$ cat config.mk
export PLATFORM = ihp-sg13g2
export DESIGN_NAME = panda_risc_v_ibus_ctrler
export DESIGN_NICKNAME = d
export VERILOG_FILES = /design/src/rtl/panda_risc_v_ibus_pkg.sv /design/src/rtl/panda_risc_v_ibus_order_fifo.sv /design/src/rtl/panda_risc_v_ibus_ctrler.sv
export SDC_FILE = /design/constraint.sdc
export NUM_CORES = 1
export LEC_CHECK = 0
export ABC_AREA = 1
export BUFFER_PORTS_ARGS = -buffer_cell sg13g2_buf_1
export CAP_MARGIN = 20
export CORE_ASPECT_RATIO = 0.9
export CORE_UTILIZATION = 45
export DETAILED_ROUTE_END_ITERATION = 10
export HOLD_SLACK_MARGIN = 0.05
export PLACE_DENSITY = 0.9
export SYNTH_ARGS = -nofsm -noshare
export SYNTH_HDL_FRONTEND = slang
export SYNTH_HIERARCHICAL = 1
export SYNTH_SLANG_ARGS = --single-unit
$ cat constraint.sdc
create_clock -name clk -period 3.6 [get_ports clk]
set_input_delay 0.9 -clock clk [delete_from_list [all_inputs] [get_ports clk]]
set_output_delay 0.9 -clock clk [all_outputs]
set_load 0.005 [all_outputs]
$ cat src/rtl/panda_risc_v_ibus_pkg.sv
// Shared constants for the instruction bus controller: response error codes,
// the default timeout threshold and the order-FIFO count width.
package panda_risc_v_ibus_pkg;

    localparam logic [1:0] IMEM_ACCESS_NORMAL = 2'b00;
    localparam logic [1:0] PC_UNALIGNED       = 2'b01;
    localparam logic [1:0] BUS_ERR            = 2'b10;
    localparam logic [1:0] TIMEOUT            = 2'b11;

    localparam int DEFAULT_IBUS_TIMEOUT_TH = 16;

    // Wide enough for the largest legal depth (4) plus the zero state.
    localparam int ORDER_CNT_W = 3;

endpackage

$ cat src/rtl/panda_risc_v_ibus_order_fifo.sv
// Register FIFO, 1 bit wide, recording whether each outstanding request was
// misaligned so responses can be returned in request order.
module panda_risc_v_ibus_order_fifo
    import panda_risc_v_ibus_pkg::*;
#(
    parameter int DEPTH = 4
)(
    input  logic clk,
    input  logic resetn,
    input  logic push,
    input  logic push_data,
    input  logic pop,
    output logic head_data,
    output logic full,
    output logic empty
);

    localparam int PTR_W = (DEPTH > 1) ? $clog2(DEPTH) : 1;

    logic [DEPTH-1:0]       mem;
    logic [PTR_W-1:0]       rd_ptr;
    logic [PTR_W-1:0]       wr_ptr;
    logic [ORDER_CNT_W-1:0] count;

    function automatic logic [PTR_W-1:0] ptr_inc(input logic [PTR_W-1:0] p);
        return (p == PTR_W'(DEPTH - 1)) ? '0 : p + 1'b1;
    endfunction

    assign full      = (count == ORDER_CNT_W'(DEPTH));
    assign empty     = (count == '0);
    assign head_data = mem[rd_ptr];

    always_ff @(posedge clk or negedge resetn) begin
        if (!resetn) begin
            mem    <= '0;
            rd_ptr <= '0;
            wr_ptr <= '0;
            count  <= '0;
        end else begin
            if (push) begin
                mem[wr_ptr] <= push_data;
                wr_ptr      <= ptr_inc(wr_ptr);
            end
            if (pop)
                rd_ptr <= ptr_inc(rd_ptr);
            case ({push, pop})
                2'b10:   count <= count + 1'b1;
                2'b01:   count <= count - 1'b1;
                default: count <= count;
            endcase
        end
    end

endmodule

$ cat src/rtl/panda_risc_v_ibus_ctrler.sv
// IMEM access responder: checks PC alignment, forwards aligned requests to the
// in-order instruction bus and returns one registered response per request.
// Optional bus timeout enabled by defining PANDA_IBUS_TIMEOUT_EN.
module panda_risc_v_ibus_ctrler
    import panda_risc_v_ibus_pkg::*;
#(
    parameter int simulation_delay   = 1,
    parameter int IBUS_OUTSTANDING_N = 4,
    parameter int IBUS_TIMEOUT_TH    = DEFAULT_IBUS_TIMEOUT_TH
)(
    input  logic        clk,
    input  logic        resetn,
    input  logic [31:0] imem_access_req_addr,
    input  logic        imem_access_req_read,
    input  logic [31:0] imem_access_req_wdata,
    input  logic [3:0]  imem_access_req_wmask,
    input  logic        imem_access_req_valid,
    output logic        imem_access_req_ready,
    output logic [31:0] imem_access_resp_rdata,
    output logic [1:0]  imem_access_resp_err,
    output logic        imem_access_resp_valid,
    output logic [31:0] ibus_cmd_addr,
    output logic        ibus_cmd_read,
    output logic [31:0] ibus_cmd_wdata,
    output logic [3:0]  ibus_cmd_wmask,
    output logic        ibus_cmd_valid,
    input  logic        ibus_cmd_ready,
    input  logic [31:0] ibus_rsp_rdata,
    input  logic        ibus_rsp_err,
    input  logic        ibus_rsp_valid,
    output logic        ibus_rsp_ready
);

    if (IBUS_OUTSTANDING_N < 1 || IBUS_OUTSTANDING_N > 4) begin : g_bad_outstanding
        $error("IBUS_OUTSTANDING_N must be in 1..4");
    end
    if (IBUS_TIMEOUT_TH < 2 || IBUS_TIMEOUT_TH > 255) begin : g_bad_timeout
        $error("IBUS_TIMEOUT_TH must be in 2..255");
    end
    if (simulation_delay < 0) begin : g_bad_delay
        $error("simulation_delay must not be negative");
    end

    logic       misalign;
    logic       accept;
    logic       fifo_full;
    logic       fifo_empty;
    logic       head_mis;
    logic       head_bus;
    logic       drop_mode;
    logic       rsp_take;
    logic       pop_mis;
    logic       pop_bus;
    logic       pop_to;
    logic       fifo_pop;
    logic [2:0] drop_cnt;

    assign misalign = (imem_access_req_addr[1:0] != 2'b00);

    assign ibus_cmd_addr  = imem_access_req_addr;
    assign ibus_cmd_read  = imem_access_req_read;
    assign ibus_cmd_wdata = imem_access_req_wdata;
    assign ibus_cmd_wmask = imem_access_req_wmask;
    assign ibus_cmd_valid = imem_access_req_valid & ~misalign & ~fifo_full;

    assign imem_access_req_ready = ~fifo_full & (misalign | ibus_cmd_ready);
    assign accept                = imem_access_req_valid & imem_access_req_ready;

    // Dropped responses belong to timed-out commands and outrank the head.
    assign head_bus       = ~fifo_empty & ~head_mis;
    assign drop_mode      = (drop_cnt != 3'd0);
    assign ibus_rsp_ready = drop_mode | head_bus;
    assign rsp_take       = ibus_rsp_valid & ibus_rsp_ready;

    assign pop_mis  = ~fifo_empty & head_mis;
    assign pop_bus  = rsp_take & ~drop_mode & head_bus;
    assign fifo_pop = pop_mis | pop_bus | pop_to;

    panda_risc_v_ibus_order_fifo #(
        .DEPTH(IBUS_OUTSTANDING_N)
    ) u_order_fifo (
        .clk      (clk),
        .resetn   (resetn),
        .push     (accept),
        .push_data(misalign),
        .pop      (fifo_pop),
        .head_data(head_mis),
        .full     (fifo_full),
        .empty    (fifo_empty)
    );

`ifdef PANDA_IBUS_TIMEOUT_EN
    logic [7:0] to_cnt;
    logic       to_run;

    // A response in the threshold cycle clears to_run, so it wins over the timeout.
    assign to_run = head_bus & ~drop_mode & ~ibus_rsp_valid;
    assign pop_to = to_run & (to_cnt == 8'(IBUS_TIMEOUT_TH - 1));

    always_ff @(posedge clk or negedge resetn) begin
        if (!resetn) begin
            to_cnt   <= 8'd0;
            drop_cnt <= 3'd0;
        end else begin
            if (fifo_pop)
                to_cnt <= 8'd0;
            else if (to_run)
                to_cnt <= to_cnt + 8'd1;

            if (pop_to)
                drop_cnt <= drop_cnt + 3'd1;
            else if (rsp_take & drop_mode)
                drop_cnt <= drop_cnt - 3'd1;
        end
    end
`else
    assign pop_to   = 1'b0;
    assign drop_cnt = 3'd0;
`endif

    always_ff @(posedge clk or negedge resetn) begin
        if (!resetn) begin
            imem_access_resp_valid <= 1'b0;
            imem_access_resp_err   <= IMEM_ACCESS_NORMAL;
            imem_access_resp_rdata <= 32'd0;
        end else begin
            imem_access_resp_valid <= fifo_pop;
            if (pop_mis) begin
                imem_access_resp_err   <= PC_UNALIGNED;
                imem_access_resp_rdata <= 32'd0;
            end else if (pop_bus) begin
                imem_access_resp_err   <= ibus_rsp_err ? BUS_ERR : IMEM_ACCESS_NORMAL;
                imem_access_resp_rdata <= ibus_rsp_rdata;
            end else if (pop_to) begin
                imem_access_resp_err   <= TIMEOUT;
                imem_access_resp_rdata <= 32'd0;
            end
        end
    end

endmodule

==> results summary <==
The run finished with clean final reports. The first-pass GRT wire length is ~13 mm. The clock-pin slew on the worst setup and hold paths is 0.04 ns. The max-fanout violation count came out at 0. In this run the worst hold path is classified as reg2reg.

The number of endpoints with negative hold slack in the final report came to 0. The clock skew after layout is roughly 0.004 ns. Across the VDD grid, the largest voltage drop is ~2.8 mV. Clock tree synthesis selected as its root buffer the cell buf_4. The detailed-route vias per instance came out at around 6.

The number of placed I/O pins is about 210. The synthesized area is around 4400 µm². The chip height is 128 µm.

The average instance in the mapped netlist occupies about 15 µm². The number of search-and-repair iterations in the first detailed-routing pass is 4. The quantity of hold-fixing buffers added after cts came out at 0.

The global routing usage on Metal2 came out at 0.166. For this configuration, the core starts out at a cell density of 0.465. For this run, the top clock speed supported by timing is roughly 460 MHz. The count of standard-cell rows is 24. The quantity of gates resized following cts came out at 0. The maximum number of pins on one net before global-route repair came out at 9. By startpoint and endpoint, the worst setup path is classified as in2out. Synthesis inferred 46 register bits.

Once detailed placement completed, the half-perimeter wirelength came to around 6.8 mm. The power per unit of standard cell area came out at ~420 nW/µm². Wires add up to 8.52 mm. Counting the buffers created by CTS gives 9. Headroom to the max-slew limit came out at 0.751.

The number of clock sinks seen by CTS is 46. The minimum period implied by the final worst setup slack came out at about 2.2 ns. In this run the post-CTS setup repair buffer count came out at 0. The number of routed nets with antenna violations came out at 0.

Adding up every negative setup slack in the final design gives 0 ns. The initial antenna violation count was 0. The number of antenna cells inserted is 0. The number of failing setup endpoints in the final timing report is 0. The total number of tap cells came out at 0. The critical path data required time came out at roughly 2.7 ns. STA classifies the critical path startpoint as an input pin. The fraction of layout cells with a size suffix above 1 came out at 0.0623. The Metal4 layer usage reported by global route came out at 0.00630. The highest fanout seen on the critical path is 3. Setup repair after global routing left no endpoint under its margin. The routed wirelength normalized by instance count came out at 26.5 µm.

Dividing the final minimum period by the clock period gives 0.606. The count of cell types in the netlist is 19. The area growth from synthesis to layout is 3.79%.

The final max-slew violation count was 0. The clock tree synthesis step divided the H-tree into 3 levels. Clock latency on the worst-skew pair, taken at its later pin, is about 0.23 ns. In this run the deepest clock path goes through 2 buffers.

The DRC marker count from the first detailed-route iteration came out at between 150 and 200. In the global route stage, Metal3 resource usage came out at 0.102. The part of the Yosys area used for sequential elements came out at 0.518. The final-stage net count came out at roughly 430. The floorplan die width came out at between 100 and 150 µm.

The cell leakage power is 0.324 µW. The gate count after technology mapping is a little under 300. The number of nets in the synthesized netlist is 397. The worst-margin pin slew is ~0.62 ns.

STA puts the critical path data arrival time at between 1 and 1.5 ns. The overflow left after global routing is 0. The max-cap check violation count is 0.

The global routing usage summed across all routing layers is 0.0659. The routed layout has about 1900 vias. The global-route layer with the greatest usage is Metal2.

The minimum hold slack came out at approximately 0.30 ns. TritonCTS built the clock tree. The placeable core area is between 9000 and 10000 µm². The number of design rule violations left after detail routing is 0. STA classifies the critical path endpoint as an output port. The routability-driven placement congestion ratio is 0.506. The die covers approximately 18000 µm². The number of global-route vias before repair is approximately 1900. The number of warnings reported in the yosys synthesis log is 4. Buffers placed on the I/O ports in this run total ~80.
worst paths after layout:
kind	slack, ns	endpoint	startpoint	depth (start not counted)
setup / recovery	1.42	ibus_cmd_valid	imem_access_req_addr[0]	5
hold / removal	0.30	imem_access_resp_rdata[6]	imem_access_resp_rdata[6]	2
setup reg to reg	2.04	imem_access_resp_rdata[23]	u_order_fifo/rd_ptr[0]	10
hold reg to reg	0.30	imem_access_resp_rdata[6]	imem_access_resp_rdata[6]	2
max in group asynchronous	2.11	imem_access_resp_rdata[20]	resetn	3
min in group asynchronous	0.98	imem_access_resp_rdata[10]	resetn	1
metrics by stage:
stage	util	power, µW	area, µm²	instances	worst slack (ns)
2_1_floorplan	-	1560	4350	290	1.62
3_3_place_gp	0.467	1690	4380	310	1.46
3_5_place_dp	0.467	1720	4380	310	1.43
4_1_cts	0.483	1920	4520	321	1.42
5_1_grt	0.483	2030	4520	321	1.34
6_report	0.483	1910	4520	321	1.42
synthesized netlist by cell type:
library cell / number / area [µm²]
nand2_1: 46 / 334
buf_1: 71 / 515
inv_2: 2 / 14.5
nor2_1: 5 / 36.3
inv_4: 1 / 10.9
inv_1: 10 / 54.4
xor2_1: 2 / 29.0
nor2_2: 4 / 43.5
nor3_1: 3 / 27.2
buf_8: 7 / 165
buf_2: 4 / 36.3
dfrbpq_1: 46 / 2250
a21oi_1: 3 / 27.2
a22oi_1: 1 / 10.8
xnor2_1: 3 / 43.5
nor2b_1: 1 / 9.07
o21ai_1: 5 / 45.4
nand2_2: 4 / 43.5
nand3_1: 72 / 653
layout by cell type, fill, tap and decap left out:
cell,instances
a21oi_1,3
a22oi_1,1
buf_1,102
buf_4,9
dfrbpq_1,46
inv_1,12
inv_2,2
inv_4,1
nand2_1,46
nand2_2,4
nand3_1,72
nor2_1,5
nor2_2,4
nor2b_1,1
nor3_1,3
o21ai_1,5
xnor2_1,3
xor2_1,2
flip-flops by register name, indices dropped and copies added (netlist names):
register,flops
u_order_fifo/mem,4
u_order_fifo/count,3
imem_access_resp_rdata,32
u_order_fifo/wr_ptr,2
u_order_fifo/rd_ptr,2
imem_access_resp_valid,1
imem_access_resp_err,2
worst max-delay path, stage by stage:
cell    delay [ns]
buf_1         0.07
nor2_1        0.06
inv_1         0.05
nor3_1        0.09
buf_1         0.11
kinds of logic after synthesis:
family                 Yosys count  share of synthesized area
AND/OR/NAND/NOR                135                      0.263
buffers and inverters           95                      0.183
flip-flops                      46                      0.518
AO/OA/AOI/OAI                    9                     0.0192
XOR/XNOR                         5                     0.0167
area by class of cell:
| type | count | area (µm²) |
|---|---|---|
| fillers | 549 | 4840 |
| flip-flops and latches | 46 | 2250 |
| multi-input cells | 149 | 1300 |
| repair buffers | 102 | 740 |
| clock buffers | 9 | 131 |
| inverters | 13 | 79.8 |
| clock inverters | 2 | 10.9 |
metal layers:
metal | wire length (µm) | up-vias
Metal5 | 0 | -
Metal4 | 248 | 0
Metal3 | 3810 | 65
Metal2 | 4460 | 855
Metal1 | - | 974
power by group:
group	internal [µW]	switching [µW]
Clock	93.4	106
Sequential	1040	86.9
Combinational	216	367
Total	1350	559
Power figures use the tool's default switching activity.
